File: src/rtl/uart_tx_fifo.sv
`default_nettype none
// ============================================================================
// Module      : uart_tx_fifo
// Description : UART transmitter fed by a small byte FIFO. Frame format
//               (5..8 data bits, 1 or 2 stop bits, optional parity) is
//               latched per frame when a byte is popped. Frames are sent
//               back-to-back while the FIFO holds data.
//               Optional feature macro: UART_TX_PARITY_EN (adds the
//               parity_mode port and the PARITY state).
// Revision    : 1.0 - initial release
// ============================================================================
module uart_tx_fifo #(
    parameter int COUNTER_WIDTH = 24,
    parameter int FIFO_DEPTH    = 4,
    parameter int FIFO_AW       = $clog2(FIFO_DEPTH)
) (
    input  logic                     clk,
    input  logic                     rst,
    input  logic [7:0]               data,
    input  logic                     req,
    input  logic [COUNTER_WIDTH-1:0] cycles_per_bit,
    input  logic [1:0]               data_bits,
    input  logic                     two_stop,
`ifdef UART_TX_PARITY_EN
    input  logic [1:0]               parity_mode,
`endif
    output logic                     uart_tx_out,
    output logic                     full,
    output logic                     empty,
    output logic                     busy,
    output logic                     error,
    output logic [FIFO_AW:0]         level
);

    typedef enum logic [2:0] {
        IDLE   = 3'd0,
        START  = 3'd1,
        DATA   = 3'd2,
        PARITY = 3'd3,
        STOP1  = 3'd4,
        STOP2  = 3'd5
    } state_t;

    localparam logic [FIFO_AW:0] c_depth = (FIFO_AW+1)'(FIFO_DEPTH);

    // ------------------------------------------------------------------
    // FIFO storage and pointers
    // ------------------------------------------------------------------
    logic [7:0]               r_mem [FIFO_DEPTH];
    logic [FIFO_AW-1:0]       r_wr_ptr;
    logic [FIFO_AW-1:0]       r_rd_ptr;
    logic [FIFO_AW:0]         r_level;
    logic                     w_push;
    logic                     w_pop;
    logic                     w_fifo_nz;
    logic [7:0]               w_head;

    // ------------------------------------------------------------------
    // Transmitter state
    // ------------------------------------------------------------------
    state_t                   r_state;
    state_t                   w_state_next;
    logic [COUNTER_WIDTH-1:0] r_timer;
    logic                     w_tick;
    logic [7:0]               r_shift;
    logic [7:0]               w_shift_next;
    logic [2:0]               r_bit_idx;
    logic [2:0]               w_bit_idx_next;
    logic [2:0]               w_last_idx;
    logic [1:0]               r_data_bits;
    logic                     r_two_stop;
    logic                     w_load;
    logic                     r_line;
    logic                     w_line_next;

`ifdef UART_TX_PARITY_EN
    logic [1:0]               r_parity_mode;
    logic                     r_parity_bit;
    logic                     w_parity_en;
    logic [7:0]               w_mask;
    logic                     w_parity_calc;
`endif

    // A request is accepted only when the registered full flag is clear,
    // regardless of whether a pop frees a slot on the same edge.
    assign full      = (r_level == c_depth);
    assign w_push    = req && !full;
    assign error     = req && full;
    assign w_fifo_nz = (r_level != '0);
    assign w_head    = r_mem[r_rd_ptr];
    assign w_pop     = w_load;

    assign level       = r_level;
    assign busy        = (r_state != IDLE);
    assign empty       = !w_fifo_nz && (r_state == IDLE);
    assign uart_tx_out = r_line;

    // FIFO data storage; no reset so it can map onto plain registers/RAM.
    always_ff @(posedge clk) begin
        if (w_push) begin
            r_mem[r_wr_ptr] <= data;
        end
    end

    // FIFO pointers and occupancy.
    always_ff @(posedge clk) begin
        if (rst) begin
            r_wr_ptr <= '0;
            r_rd_ptr <= '0;
            r_level  <= '0;
        end else begin
            if (w_push) begin
                r_wr_ptr <= r_wr_ptr + FIFO_AW'(1);
            end
            if (w_pop) begin
                r_rd_ptr <= r_rd_ptr + FIFO_AW'(1);
            end
            case ({w_push, w_pop})
                2'b10:   r_level <= r_level + (FIFO_AW+1)'(1);
                2'b01:   r_level <= r_level - (FIFO_AW+1)'(1);
                default: r_level <= r_level;
            endcase
        end
    end

    // Bit period ends when the timer reaches the configured count; >= keeps
    // the timer bounded if the period is shortened while a frame runs.
    assign w_tick     = (r_timer >= cycles_per_bit);
    assign w_last_idx = {1'b0, r_data_bits} + 3'd4;

`ifdef UART_TX_PARITY_EN
    assign w_parity_en = (r_parity_mode == 2'd1) || (r_parity_mode == 2'd2);

    // Parity of the head byte restricted to the requested data length.
    always_comb begin
        w_mask = 8'hFF;
        case (data_bits)
            2'd0:    w_mask = 8'h1F;
            2'd1:    w_mask = 8'h3F;
            2'd2:    w_mask = 8'h7F;
            default: w_mask = 8'hFF;
        endcase
        w_parity_calc = (^(w_head & w_mask)) ^ (parity_mode == 2'd2);
    end
`endif

    // Next-state, shift register, bit index, load strobe and next line level.
    always_comb begin
        w_state_next   = r_state;
        w_shift_next   = r_shift;
        w_bit_idx_next = r_bit_idx;
        w_load         = 1'b0;
        w_line_next    = 1'b1;

        case (r_state)
            IDLE: begin
                if (w_fifo_nz) begin
                    w_load       = 1'b1;
                    w_shift_next = w_head;
                    w_state_next = START;
                end
            end
            START: begin
                if (w_tick) begin
                    w_bit_idx_next = 3'd0;
                    w_state_next   = DATA;
                end
            end
            DATA: begin
                if (w_tick) begin
                    w_shift_next = {1'b0, r_shift[7:1]};
                    if (r_bit_idx == w_last_idx) begin
`ifdef UART_TX_PARITY_EN
                        w_state_next = w_parity_en ? PARITY : STOP1;
`else
                        w_state_next = STOP1;
`endif
                    end else begin
                        w_bit_idx_next = r_bit_idx + 3'd1;
                    end
                end
            end
`ifdef UART_TX_PARITY_EN
            PARITY: begin
                if (w_tick) begin
                    w_state_next = STOP1;
                end
            end
`endif
            STOP1: begin
                if (w_tick) begin
                    if (r_two_stop) begin
                        w_state_next = STOP2;
                    end else if (w_fifo_nz) begin
                        w_load       = 1'b1;
                        w_shift_next = w_head;
                        w_state_next = START;
                    end else begin
                        w_state_next = IDLE;
                    end
                end
            end
            STOP2: begin
                if (w_tick) begin
                    if (w_fifo_nz) begin
                        w_load       = 1'b1;
                        w_shift_next = w_head;
                        w_state_next = START;
                    end else begin
                        w_state_next = IDLE;
                    end
                end
            end
            default: begin
                w_state_next = IDLE;
            end
        endcase

        case (w_state_next)
            START:   w_line_next = 1'b0;
            DATA:    w_line_next = w_shift_next[0];
`ifdef UART_TX_PARITY_EN
            PARITY:  w_line_next = r_parity_bit;
`endif
            default: w_line_next = 1'b1;
        endcase
    end

    // State register, bit timer, shift register and registered line output.
    always_ff @(posedge clk) begin
        if (rst) begin
            r_state   <= IDLE;
            r_timer   <= '0;
            r_shift   <= '0;
            r_bit_idx <= '0;
            r_line    <= 1'b1;
        end else begin
            r_state   <= w_state_next;
            r_shift   <= w_shift_next;
            r_bit_idx <= w_bit_idx_next;
            r_line    <= w_line_next;
            if ((r_state == IDLE) || w_tick) begin
                r_timer <= '0;
            end else begin
                r_timer <= r_timer + COUNTER_WIDTH'(1);
            end
        end
    end

    // Frame configuration captured when a byte is loaded.
    always_ff @(posedge clk) begin
        if (rst) begin
            r_data_bits   <= 2'd3;
            r_two_stop    <= 1'b0;
`ifdef UART_TX_PARITY_EN
            r_parity_mode <= 2'd0;
            r_parity_bit  <= 1'b0;
`endif
        end else if (w_load) begin
            r_data_bits   <= data_bits;
            r_two_stop    <= two_stop;
`ifdef UART_TX_PARITY_EN
            r_parity_mode <= parity_mode;
            r_parity_bit  <= w_parity_calc;
`endif
        end
    end

endmodule
`default_nettype wire

File: config.mk
export PLATFORM = asap7
export DESIGN_NAME = uart_tx_fifo
export DESIGN_NICKNAME = d
export VERILOG_FILES = /design/src/rtl/uart_tx_fifo.sv
export SDC_FILE = /design/constraint.sdc
export NUM_CORES = 1
export LEC_CHECK = 0
export ABC_AREA = 1
export ABC_CLOCK_PERIOD_IN_PS = 530
export BUFFER_PORTS_ARGS = -buffer_cell BUFx2_ASAP7_75t_R
export CAP_MARGIN = 30
export CORE_AREA = 1.5 1.5 15.8 11.7
export CORNER = TC
export CTS_BUF_LIST = BUFx8_ASAP7_75t_R
export CTS_CLUSTER_SIZE = 20
export DETAILED_ROUTE_END_ITERATION = 8
export DIE_AREA = 0 0 17.3 13.2
export GPL_ROUTABILITY_DRIVEN = 0
export PLACE_DENSITY = 0.89
export SLEW_MARGIN = 20
export SYNTH_ARGS = -nofsm -noshare
export SYNTH_HDL_FRONTEND = slang
export SYNTH_SLANG_ARGS = --single-unit
File: constraint.sdc
# times in ps, capacitances in fF
create_clock -name clk -period 530 [get_ports clk]
set_clock_uncertainty 15 [all_clocks]
set_input_delay 53 -clock clk [delete_from_list [all_inputs] [get_ports clk]]
set_output_delay 53 -clock clk [all_outputs]
set_load 10 [all_outputs]
### Word-level counts from Yosys, hierarchy flattened

Memories as Yosys holds them, arrays and structs flattened. A register that Yosys moved wholly into a read port is not among the register bits.
Cells that the tools add are included.
W data, S select, Z words.

| word-level totals | value |
|---|---|
| register bits after elaboration | 49 |
| bits in writable memories | 32 |
| input port bits | 38 |
| logic and storage cells | 81 |
| memories | 1 |

Memories:

| memory | words | width | rd ports | clocked after Yosys merged registers in | wr ports | RTL line | source |
|---|---|---|---|---|---|---|---|
| r_mem | 4 | 8 | 1 | 1 | 1 | 49 | `logic [7:0] r_mem [FIFO_DEPTH];` |

| operators by class | value |
|---|---|
| add/sub/neg operators | 7 |
| magnitude comparators | 1 |
| equal/unequal tests | 16 |
| muxes and demuxes | 30 |
| reduce and logical (&&, ||, !) cells | 15 |

Operators with widths:

| kind | count |
|---|---|
| $mux W8 | 5 |
| $pmux W8 S4 | 1 |
| $mux W3 | 10 |
| $add A24 B1 Y24 const B | 1 |
| $ge A24 B24 Y1 | 1 |
| $pmux W3 S5 | 1 |
| $ne A2 B2 Y1 const B | 6 |
| $pmux W3 S2 | 2 |
| $eq A3 B3 Y1 const B | 3 |
| $mux W1 | 7 |
| $add A3 B1 Y3 const B | 2 |
| $eq A3 B1 Y1 const B | 2 |
| $eq A3 B2 Y1 const B | 2 |
| $reduce_bool A3 Y1 | 2 |
| $reduce_and A5 Y1 | 1 |
| $add A2 B1 Y2 const B | 2 |
| $mux W2 | 2 |
| $reduce_and A4 Y1 | 1 |
| $reduce_bool A2 Y1 | 2 |
| $reduce_bool A4 Y1 | 1 |
| $add A2 B3 Y3 const B | 1 |
| $eq A3 B3 Y1 | 1 |
| $logic_and A1 B1 Y1 | 3 |
| $logic_not A3 Y1 | 1 |
| other kinds (8) | 9 |

### Longest topological paths before layout

Gate-level depths: netlist of run 1.

| depth | value |
|---|---|
| depth in word-level cells | 7 |
| depth in mapped cells | 13 |
| mapped depth without buffers | 13 |

### Worst setup path after synthesis of run 1

OpenSTA, ideal clock, no wires.

| timing | value |
|---|---|
| path type | reg-to-reg |
| start | register r_timer[23] |
| end | register r_level[0] (netlist: level[0]) |
| library setup time | 20.7 ps |
| arrival time | 314.4 ps |
| setup slack | 179.8 ps |
| stages on the path, launching flop included | 12 |
| period minus slack after synthesis | 350.2 ps |
| path through | DFFHQNx1 > XNOR2x2 > NOR2x1 > NAND2x1 > NOR2x2 > NAND2x1 > NOR2x2 > OAI21x1 > AOI21x1 > XOR2x2 > OAI21x1 > AOI21x1 |

| between the ends | value |
|---|---|
| word-level cells in the longest chain between the ends | 5 |
| elaborated cells on any way between the ends | 8 |
| those cells by class | order compare: 1; eq/ne: 2; mux: 4; reduce/logical: 1 |

RTL lines:

| element | RTL line | source |
|---|---|---|
| start: declaration | 63 | `logic [COUNTER_WIDTH-1:0] r_timer;` |
| start signal: assignment | 245 | `r_timer <= r_timer + COUNTER_WIDTH'(1);` |
| $ge A24 B24 Y1 * | 128 | `assign w_tick = (r_timer >= cycles_per_bit);` |
| $mux W1 (on tied branches) | 204, 191 |  |
| $pmux W1 S3 * | 155 | `case (r_state)` |
| $eq A2 B1 Y1 or $eq A2 B2 Y1 (tied branches) | 118 | `case ({w_push, w_pop})` |
| $pmux W3 S2 or $reduce_bool A2 Y1 (tied branches) | -- |  |
| end signal: assignment | 119 | `2'b10: r_level <= r_level + (FIFO_AW+1)'(1);` |
| end signal: assignment | 120 | `2'b01: r_level <= r_level - (FIFO_AW+1)'(1);` |
| end signal: assignment | 121 | `default: r_level <= r_level;` |
| end: declaration | 52 | `logic [FIFO_AW:0] r_level;` |

Every way passes the cells marked *; elsewhere a longest branch is shown, timed or not.
A chain may end at the register's enable or synchronous reset.

### Worst setup path after layout of run 1

| timing | value |
|---|---|
| start | register r_timer[17] |
| end | register r_timer[15] |

| between the ends | value |
|---|---|
| word-level cells in the longest chain between the ends | 3 |

RTL lines:

| element | RTL line | source |
|---|---|---|
| $ge A24 B24 Y1 | 128 |  |
| $logic_or A1 B1 Y1 | 242 | `if ((r_state == IDLE) \|\| w_tick) begin` |
| $reduce_or A2 Y1 (no line) | -- |  |

Every way passes these cells.

==> metrics.csv, run 1 <==
stage,metric,value,unit
worst_setup_path,endpoint_kind,register,
worst_setup_path,r2r_cells,11,
pwr,p_leak,0.0711,uW
sta,slew_violations,0,
cts,clkLatencyLatePin,56,ps
cts,post-cts-setup-buffers,0,
cts,cts.path.max_buffers,2,
cells_and_area,nets,741,
global_route,grt_max_degree,23,
logic_synthesis,ys_top_cells_by_area,"DFFHQNx1 (30%), AO21x1 (9.4%), NOR2x1 (9.4%)",
logic_synthesis,yosysWarnings,1,
hold_path,min_from,data[7],
sta,hold_viol,0,
hold_path,hold_depth,2,
cells_and_area,areaGrowthSynthToFinish,6.42,%
floorplanning,rows,37,
cts,ctsResizeCount,0,
logic_synthesis,yosys.area.top_type,DFFHQNx1,
drt,vias,5320,
cts,cts_tree,done,
drt,first_pass_iters,4,
sta,setup_viol,0,
cells_and_area,antenna_cells,0,
logic_synthesis,synth_cells,673,
worst_setup_path,r2r_slack,138,ps
worst_setup_path,path_max_fanout,22,
cts,cts_hold_buf,0,
drt,drt-m2-wl,551,um
sta,slew_headroom,0.520,
outcome,status,completed,
logic_synthesis,ys_types,31,
worst_setup_path,cp.required,559,ps
global_route,grt-ovfl-total,0,
placed_design,pre_cts_ws,136,ps
logic_synthesis,synthArstFlopShare,0,
global_route,grt_pass1_wl,2270,um
sta,setup_slack,138,ps
logic_synthesis,synth_comb_area_leader,simple AND/OR/NAND/NOR gates,
hold_path,hold_end,r_mem[0][7]$_DFFE_PP_,
logic_synthesis,synth_xor_area_frac,0.0666,
worst_setup_path,start_kind,register,
drt,wl_m3,645,um
cts,clock-root-buffer,BUFx8,
logic_synthesis,synth_simple_gate_area_share,0.307,
job,maxCapViolations,0,
worst_setup_path,worstPathArrival,420,ps
cts,htree_levels,3,
worst_setup_path,path_cells,XOR2x2 -> AND2x4 -> NAND2x2 -> NOR2x2 -> NAND2x1 -> NOR2x2 -> NOR2x2 -> AND3x4 -> INVx2 -> AO21x1 -> NOR2x1,
cts,cts_buffers,9,
drt,drc,0,
drt,viasPerCell,6.80,
logic_synthesis,ys_seq_elements,83,
placed_design,dpl.hpwl,1080,um
drt,wl_per_cell,1.73,um
logic_synthesis,synth_top_area_frac,0.304,
drt,route.top_layer_used,M5,
cells_and_area,drive_above_1_share,0.242,
floorplanning,initial_core_util,0.558,
logic_synthesis,postSynthNetCount,711,
sta,max_clock_freq,2.55,GHz
global_route,grt_pass1_vias,5025,
drt,dr_wl_m4,124,um
cts,cts.sinks,83,
worst_setup_path,slowest_delay,80,ps
sta,rsz0062_at_grt,false,
logic_synthesis,netlist_area,79.5,um^2
drt,ant_nets,0,
pwr,cellPowerDensity,8590,nW/um^2
logic_synthesis,synth.most_common_cell,INVx1,
worst_setup_path,worstReg2RegEnd,r_timer[15]$_SDFF_PP0_,
sta,fin_crit_sh,0.739,
worst_setup_path,critPathSlowestCell,DFFHQNx1,
floorplanning,io_pins,46,
placed_design,port_buffers,45,
logic_synthesis,yosysSeqAreaShare,0.304,
floorplanning,coreArea,142,um^2
logic_synthesis,syn_avg_cell_area,0.118,um^2
sta,worst_slew_pin_slew,154,ps
sta,setup_tns,0,ps
drt,routed_wl,1350,um
global_route,track_usage,0.0742,
hold_path,holdCritPathClass,in -> reg,
worst_setup_path,crit_top_cell,NOR2x2,
cells_and_area,utilization,0.594,
logic_synthesis,synth-adder-area-share,0,
worst_setup_path,rr_startpoint,r_timer[17]$_SDFF_PP0_,
logic_synthesis,synth_common_cells,"INVx1 (101), AO21x1 (85), NOR2x1 (85), DFFHQNx1 (83), NAND2x1 (63)",
pwr,peakVddDrop,0.00319,V
drt,drtIter0Drc,88,
logic_synthesis,synth_compound_area_frac,0.230,
logic_synthesis,ys.flop_type,DFFHQNx1,
floorplanning,die_area,228,um^2
sta,period_minus_slack,392,ps
worst_setup_path,setup.worst_path.class,reg -> reg,
floorplanning,fp.dieW,17.3,um
floorplanning,die_h,13.2,um
cts,path_clk_slew,18,ps
-- worst max-delay path by stage --
stage / startpoint / end / slack [ps] / depth (start not counted)
2_1_floorplan: r_timer[23]$_SDFF_PP0_ / level[0]$_SDFFE_PP0P_ / 180 / 11
3_3_place_gp: r_timer[15]$_SDFF_PP0_ / r_timer[15]$_SDFF_PP0_ / 142 / 11
3_5_place_dp: r_timer[15]$_SDFF_PP0_ / r_timer[15]$_SDFF_PP0_ / 136 / 11
4_1_cts: r_timer[15]$_SDFF_PP0_ / r_timer[15]$_SDFF_PP0_ / 139 / 11
5_1_grt: r_timer[15]$_SDFF_PP0_ / r_timer[15]$_SDFF_PP0_ / 127 / 11
6_report: r_timer[17]$_SDFF_PP0_ / r_timer[15]$_SDFF_PP0_ / 138 / 11
-- sequential cells by signal, indices dropped and copies added, names as in the netlist, 3 cells and up, named ones only --
| register | cells |
|---|---|
| r_state | 3 |
| r_timer | 24 |
| r_shift | 8 |
| r_mem | 32 |
| r_bit_idx | 3 |
| level | 3 |
-- placed cells by master (no fill, tap or decap), drive strengths merged --
master | synthesis | routed
AO21 | 85 | 85
AND4 | 1 | 1
OA211 | 1 | 1
AND3 | 32 | 32
AOI211 | 1 | 1
AO22 | 1 | 1
OA21 | 19 | 19
OR5 | 1 | 1
AND2 | 16 | 16
XOR2 | 20 | 20
OAI21 | 40 | 40
DFFHQN | 83 | 83
OR2 | 3 | 3
XNOR2 | 13 | 13
NAND2 | 75 | 75
INV | 103 | 109
NOR3 | 1 | 1
OR4 | 4 | 4
NOR2 | 94 | 94
NAND3 | 1 | 1
AOI21 | 33 | 33
OR3 | 18 | 18
BUF | 28 | 57
-- kinds of logic after synthesis --
| family | after synthesis |
|---|---|
| compound gates | 180 |
| xor+xnor | 33 |
| flops | 83 |
| simple gates | 246 |
| buf+inv | 131 |
-- area by class of cell --
type                            count  area, um^2
Tap cell                           74        2.16
Clock buffer                       10        1.75
Fill cell                         729        57.8
Sequential cell                    83        24.2
Clock inverter                      6       0.481
Inverter                          103        4.53
Multi-Input combinational cell    459        48.0
Timing Repair Buffer               47        3.46
-- through the flow --
step	cell area, um^2	cells	hold WS [ps]	power [uW]
finish	84.6	782	10.3	727
global route	84.6	782	8.92	751
CTS	84.6	782	9.70	730
detailed placement	82.4	766	43.8	595
global placement	82.4	766	43.5	590
floorplan	79.5	673	42.1	559
-- layer usage --
metal | global-route usage | up-vias
M1 | - | 2199
M2 | 0.177 | 2823
M3 | 0.144 | 267
M4 | 0.0267 | 31
M5 | 0.0139 | 0
M6 | 0 | 0
M7 | 0 | -
-- where the power goes --
| group | switching [uW] | total [uW] | internal [uW] |
|---|---|---|---|
| registers | 30.6 | 293 | 262 |
| clock network | 69.0 | 138 | 68.9 |
| logic | 171 | 296 | 125 |
-- worst max-delay path: cells and delay by family, from the launching register on --
| kind | cells | cell delay, ps |
|---|---|---|
| buffers and inverters | 1 | 21 |
| AO/OA/AOI/OAI | 1 | 27 |
| flip-flops | 1 | 80 |
| XOR/XNOR | 1 | 48 |
| AND/OR/NAND/NOR | 8 | 183 |
Power figures use the tool's default switching activity.
==> run 2: changes to the inputs <==
--- a/config.mk
+++ b/config.mk
@@ -6,7 +6,7 @@
 export NUM_CORES = 1
 export LEC_CHECK = 0
 export ABC_AREA = 1
-export ABC_CLOCK_PERIOD_IN_PS = 530
+export ABC_CLOCK_PERIOD_IN_PS = 390
 export BUFFER_PORTS_ARGS = -buffer_cell BUFx2_ASAP7_75t_R
 export CAP_MARGIN = 30
 export CORE_AREA = 1.5 1.5 15.8 11.7
==> constraint.sdc (replaced) <==
# times in ps, capacitances in fF
create_clock -name clk -period 390 [get_ports clk]
set_clock_uncertainty 15 [all_clocks]
set_input_delay 39 -clock clk [delete_from_list [all_inputs] [get_ports clk]]
set_output_delay 39 -clock clk [all_outputs]
set_load 10 [all_outputs]
==> metrics.csv, run 2 (synthesized netlist as in run 1, its figures left out) <==
stage,metric,value,unit
outcome,status,completed,
job,maxCapViolations,0,
cells_and_area,nets,759,
placed_design,dpl.hpwl,1140,um
drt,wl_per_cell,1.78,um
sta,max_clock_freq,2.67,GHz
drt,viasPerCell,6.83,
sta,worst_slew_pin_slew,152,ps
floorplanning,die_area,228,um^2
pwr,cellPowerDensity,11600,nW/um^2
placed_design,port_buffers,45,
cts,path_clk_slew,18,ps
drt,drc,0,
global_route,grt_pass1_wl,2350,um
worst_setup_path,path_buf_inv,1,
worst_setup_path,slowest_delay,73,ps
drt,vias,5456,
sta,slew_headroom,0.524,
sta,setup_viol,0,
cells_and_area,mostFrequentLayoutCells,"INVx1 (101), NOR2x1 (85), AO21x1 (85)",
global_route,grt-ovfl-total,0,
worst_setup_path,crit_family,simple AND/OR/NAND/NOR gates,
cts,clkLatencyLatePin,55,ps
worst_setup_path,path_cells,XNOR2x2 -> NOR2x1 -> NAND2x1 -> NOR2x2 -> NAND2x1 -> NOR2x2 -> NOR2x2 -> AND3x4 -> BUFx3 -> AND3x1,
cells_and_area,largest_registers,"r_mem x32, r_timer x24, r_shift x8",
cts,cts_tree,done,
sta,period_minus_slack,375,ps
worst_setup_path,start_kind,register,
cells_and_area,areaGrowthSynthToFinish,8.36,%
worst_setup_path,critPathSlowestCell,DFFHQNx1,
sta,fin_crit_sh,0.962,
cells_and_area,largest-register,r_mem,
global_route,grt_max_degree,18,
pwr,power_switching,372,uW
pwr,seq_power_share,0.391,
sta,rsz0062_at_grt,false,
cells_and_area,fillers,713,
floorplanning,fp.dieW,17.3,um
hold_path,holdCritPathClass,in -> reg,
worst_setup_path,endpoint_kind,register,
cells_and_area,largest_reg_flops,32,
cts,cts.path.max_buffers,2,
floorplanning,coreArea,142,um^2
pwr,internal-power,626,uW
worst_setup_path,path_max_fanout,10,
drt,routed_wl,1420,um
sta,slew_violations,0,
sta,hold_viol,0,
cells_and_area,utilization,0.605,
floorplanning,die_h,13.2,um
cells_and_area,antenna_cells,0,
drt,drtIter0Drc,125,
floorplanning,io_pins,46,
worst_setup_path,cp.required,415,ps
drt,first_pass_iters,3,
cts,post-cts-setup-buffers,0,
pwr,switching_share,0.373,
global_route,track_usage,0.0768,
global_route,grt_pass1_vias,5180,
pwr,p_leak,0.0744,uW
floorplanning,rows,37,
cts,htree_levels,3,
cts,clock-root-buffer,BUFx8,
pwr,peakVddDrop,0.00475,V
floorplanning,initial_core_util,0.558,
cts,cts_buffers,9,
cts,ctsResizeCount,0,
pwr,comb_power_share,0.427,
cells_and_area,final_common_cell,INVx1,
worst_setup_path,worstPathArrival,401,ps
cts,cts.sinks,83,
pwr,clock_power_share,0.183,
sta,setup_tns,0,ps
cells_and_area,drive_above_1_share,0.259,
worst_setup_path,setup.worst_path.class,reg -> reg,
worst_setup_path,crit_top_cell,NOR2x2,
drt,ant_nets,0,
-- run 2: final cells by class --
cell class / count / area, um^2 / area share
inverters: 103 / 4.53 / 0.0526
flip-flops and latches: 83 / 24.2 / 0.281
multi-input cells: 459 / 48.0 / 0.557
repair buffers: 65 / 5.13 / 0.0596
well taps: 74 / 2.16 / 0.0250
clock inverters: 5 / 0.350 / 0.00406
clock buffers: 10 / 1.75 / 0.0203
-- run 2: path summary, 6_finish.rpt --
| check | startpoint | endpoint | slack, ps | cells past startpoint |
|---|---|---|---|---|
| setup / recovery | r_timer[23]$_SDFF_PP0_ | r_timer[13]$_SDFF_PP0_ | 15 | 10 |
| hold / removal | rst | r_shift[7]$_SDFFE_PP0P_ | 3 | 2 |
| setup reg to reg | r_timer[23]$_SDFF_PP0_ | r_timer[13]$_SDFF_PP0_ | 15 | 10 |
| hold reg to reg | r_rd_ptr[1]$_SDFFE_PP0P_ | r_rd_ptr[1]$_SDFFE_PP0P_ | 46 | 1 |
-- run 2: through the flow --
stage          cell area (um^2)  hold slack (ps)  worst slack, ps  total power, uW  instances
3_5_place_dp               84.0             44.4             16.4              822        783
6_report                   86.2             2.62             14.8              998        799
4_1_cts                    86.2             2.30             18.6              998        799
5_1_grt                    86.2             4.21             4.06             1030        799
2_1_floorplan              79.5             34.8             39.8              760        673
3_3_place_gp               84.0             43.4             25.2              814        783
-- run 2: timing repair --
item	in CTS	in global routing
hold buffers	1	0
hold endpoints to repair	3	0
endpoints found under the setup margin	0	0
-- run 2: power by group through the flow --
stage	clock network [uW]	registers, uW	logic [uW]
floorplan	0	398	362
global placement	0	399	415
detailed placement	0	399	423
CTS	183	391	425
global route	191	393	445
finish	182	390	426
-- run 2: per-layer routing --
metal  global-route usage  wire length [um]  vias up
M7                      0                 0        -
M6                      0                 0        0
M5                 0.0146                30        0
M4                 0.0201               135       31
M3                  0.152               675      277
M2                  0.185               582     2914
M1                      -                 -     2234
==> run 3: changes to the inputs <==
--- a/config.mk
+++ b/config.mk
@@ -17,6 +17,7 @@
 export DIE_AREA = 0 0 17.3 13.2
 export GPL_ROUTABILITY_DRIVEN = 0
 export PLACE_DENSITY = 0.89
+export SETUP_SLACK_MARGIN = 20.0
 export SLEW_MARGIN = 20
 export SYNTH_ARGS = -nofsm -noshare
 export SYNTH_HDL_FRONTEND = slang
==> metrics.csv, run 3 (synthesized netlist as in run 1, its figures left out) <==
stage,metric,value,unit
hold_path,holdCritPathClass,in -> reg,
cells_and_area,antenna_cells,0,
cts,clkLatencyLatePin,54,ps
cells_and_area,fillers,687,
drt,drc,0,
placed_design,place_area,84.0,um^2
worst_setup_path,endpoint_kind,register,
pwr,peakVddDrop,0.00478,V
cts,clock-root-buffer,BUFx8,
floorplanning,fp.dieW,17.3,um
sta,setup_tns,0,ps
floorplanning,die_h,13.2,um
cts,path_clk_slew,17,ps
drt,drtIter0Drc,93,
floorplanning,initial_core_util,0.558,
drt,dr_wl_m4,144,um
global_route,grt-ovfl-total,0,
hold_path,hold_end,r_shift[5]$_SDFFE_PP0P_,
cts,cts.path.max_buffers,2,
cells_and_area,largest-register,r_mem,
cells_and_area,design_area,89.0,um^2
drt,viasPerCell,6.74,
pwr,cellPowerDensity,11400,nW/um^2
worst_setup_path,worstReg2RegEnd,r_timer[12]$_SDFF_PP0_,
cells_and_area,nets,789,
worst_setup_path,worstPathArrival,388,ps
outcome,status,completed,
floorplanning,coreArea,142,um^2
sta,rsz0062_at_grt,true,
drt,wl_m3,714,um
global_route,grt_pass1_wl,2350,um
worst_setup_path,rr_startpoint,r_timer[21]$_SDFF_PP0_,
cts,htree_levels,3,
sta,fin_crit_sh,0.931,
hold_path,min_from,rst,
sta,max_clock_freq,2.76,GHz
global_route,track_usage,0.0769,
floorplanning,io_pins,46,
sta,slew_violations,0,
drt,wl_per_cell,1.77,um
cells_and_area,largest_registers,"r_mem x32, r_timer x24, r_shift x8",
sta,worst_slew_pin_slew,151,ps
cts,cts.sinks,83,
drt,first_pass_iters,4,
worst_setup_path,path_max_fanout,10,
cts,cts_buffers,9,
sta,period_minus_slack,363,ps
global_route,grt_max_degree,18,
sta,hold_viol,0,
worst_setup_path,setup.worst_path.class,reg -> reg,
cells_and_area,areaGrowthSynthToFinish,12.0,%
worst_setup_path,cp.required,415,ps
drt,drt-m2-wl,579,um
placed_design,port_buffers,45,
drt,vias,5586,
floorplanning,die_area,228,um^2
placed_design,dpl.hpwl,1140,um
hold_path,hold_depth,2,
job,maxCapViolations,0,
drt,routed_wl,1470,um
drt,ant_nets,0,
worst_setup_path,start_kind,register,
cts,cts_tree,done,
global_route,grt_pass1_vias,5190,
worst_setup_path,r2r_cells,10,
pwr,p_leak,0.0808,uW
floorplanning,rows,37,
cells_and_area,drive_above_1_share,0.302,
sta,slew_headroom,0.527,
cells_and_area,largest_reg_flops,32,
cells_and_area,final_common_cell,INVx1,
worst_setup_path,r2r_slack,27,ps
cells_and_area,mostFrequentLayoutCells,"INVx1 (101), NOR2x1 (85), AO21x1 (85)",
sta,setup_viol,0,
-- run 3: cell types whose count changed in the layout (fill, tap and decap cells not counted), sizes merged --
cell  previous run  this run
BUF             75       105
-- run 3: layer usage --
| metal | GRT usage | up-vias | share of wire |
|---|---|---|---|
| M1 | - | 2294 | - |
| M2 | 0.186 | 2965 | 0.39 |
| M3 | 0.152 | 294 | 0.49 |
| M4 | 0.0201 | 33 | 0.098 |
| M5 | 0.0146 | 0 | 0.020 |
| M6 | 0 | 0 | 0 |
| M7 | 0 | - | 0 |
-- run 3: cell type report --
type	instances	area, um^2	share of cell area
sequential	83	24.3	0.273
tap	74	2.16	0.0242
timing repair buffer	95	7.76	0.0871
inverter	103	4.53	0.0509
clock buffer	10	1.75	0.0197
multi-input combinational	459	48.1	0.541
clock inverter	5	0.350	0.00393
-- run 3: critical path, cell delays in order (launching register included) --
cell and delay [ps]:
DFFHQNx2 74, XNOR2x2 37, NOR2x1 14, NAND2x1 22
NOR2x2 20, NAND2x1 22, NOR2x2 18, NOR2x2 27
AND3x4 42, BUFx3 28, AND3x1 26
-- run 3: through the flow --
step,worst slack [ps],power [uW],util,hold slack [ps],cells
after floorplan,39.8,760,-,34.8,673
after global placement,25.2,814,0.590,43.4,783
after detailed placement,16.4,822,0.590,44.4,783
after CTS,21.0,998,0.606,2.30,801
after global routing,16.1,1040,0.625,4.17,829
final,27.0,1010,0.625,4.08,829
-- run 3: power breakdown --
part | switching (uW) | leakage [uW] | total (uW) | internal (uW)
Sequential | 34.0 | 0.0190 | 390 | 356
Clock | 90.4 | 0.00275 | 182 | 91.5
Combinational | 251 | 0.0590 | 440 | 189
Total | 375 | 0.0808 | 1010 | 637
-- run 3: timing repair --
| item | CTS | global route |
|---|---|---|
| pin swaps | 0 | 11 |
| endpoints found under the setup margin | 5 | 22 |
| setup buffers | 2 | 28 |
| hold buffers | 1 | 0 |
| hold endpoints to repair | 3 | 0 |
| gates resized for setup | 0 | 10 |
-- run 3: how the worst max path moves through the flow --
stage                                start                     end  slack, ps
floorplan           r_timer[23]$_SDFF_PP0_   level[0]$_SDFFE_PP0P_         40
global placement    r_timer[23]$_SDFF_PP0_  r_timer[12]$_SDFF_PP0_         25
detailed placement  r_timer[23]$_SDFF_PP0_   level[2]$_SDFFE_PP0P_         16
CTS                 r_timer[21]$_SDFF_PP0_  r_timer[13]$_SDFF_PP0_         21
global route        r_timer[19]$_SDFF_PP0_                register         16
finish              r_timer[21]$_SDFF_PP0_  r_timer[12]$_SDFF_PP0_         27
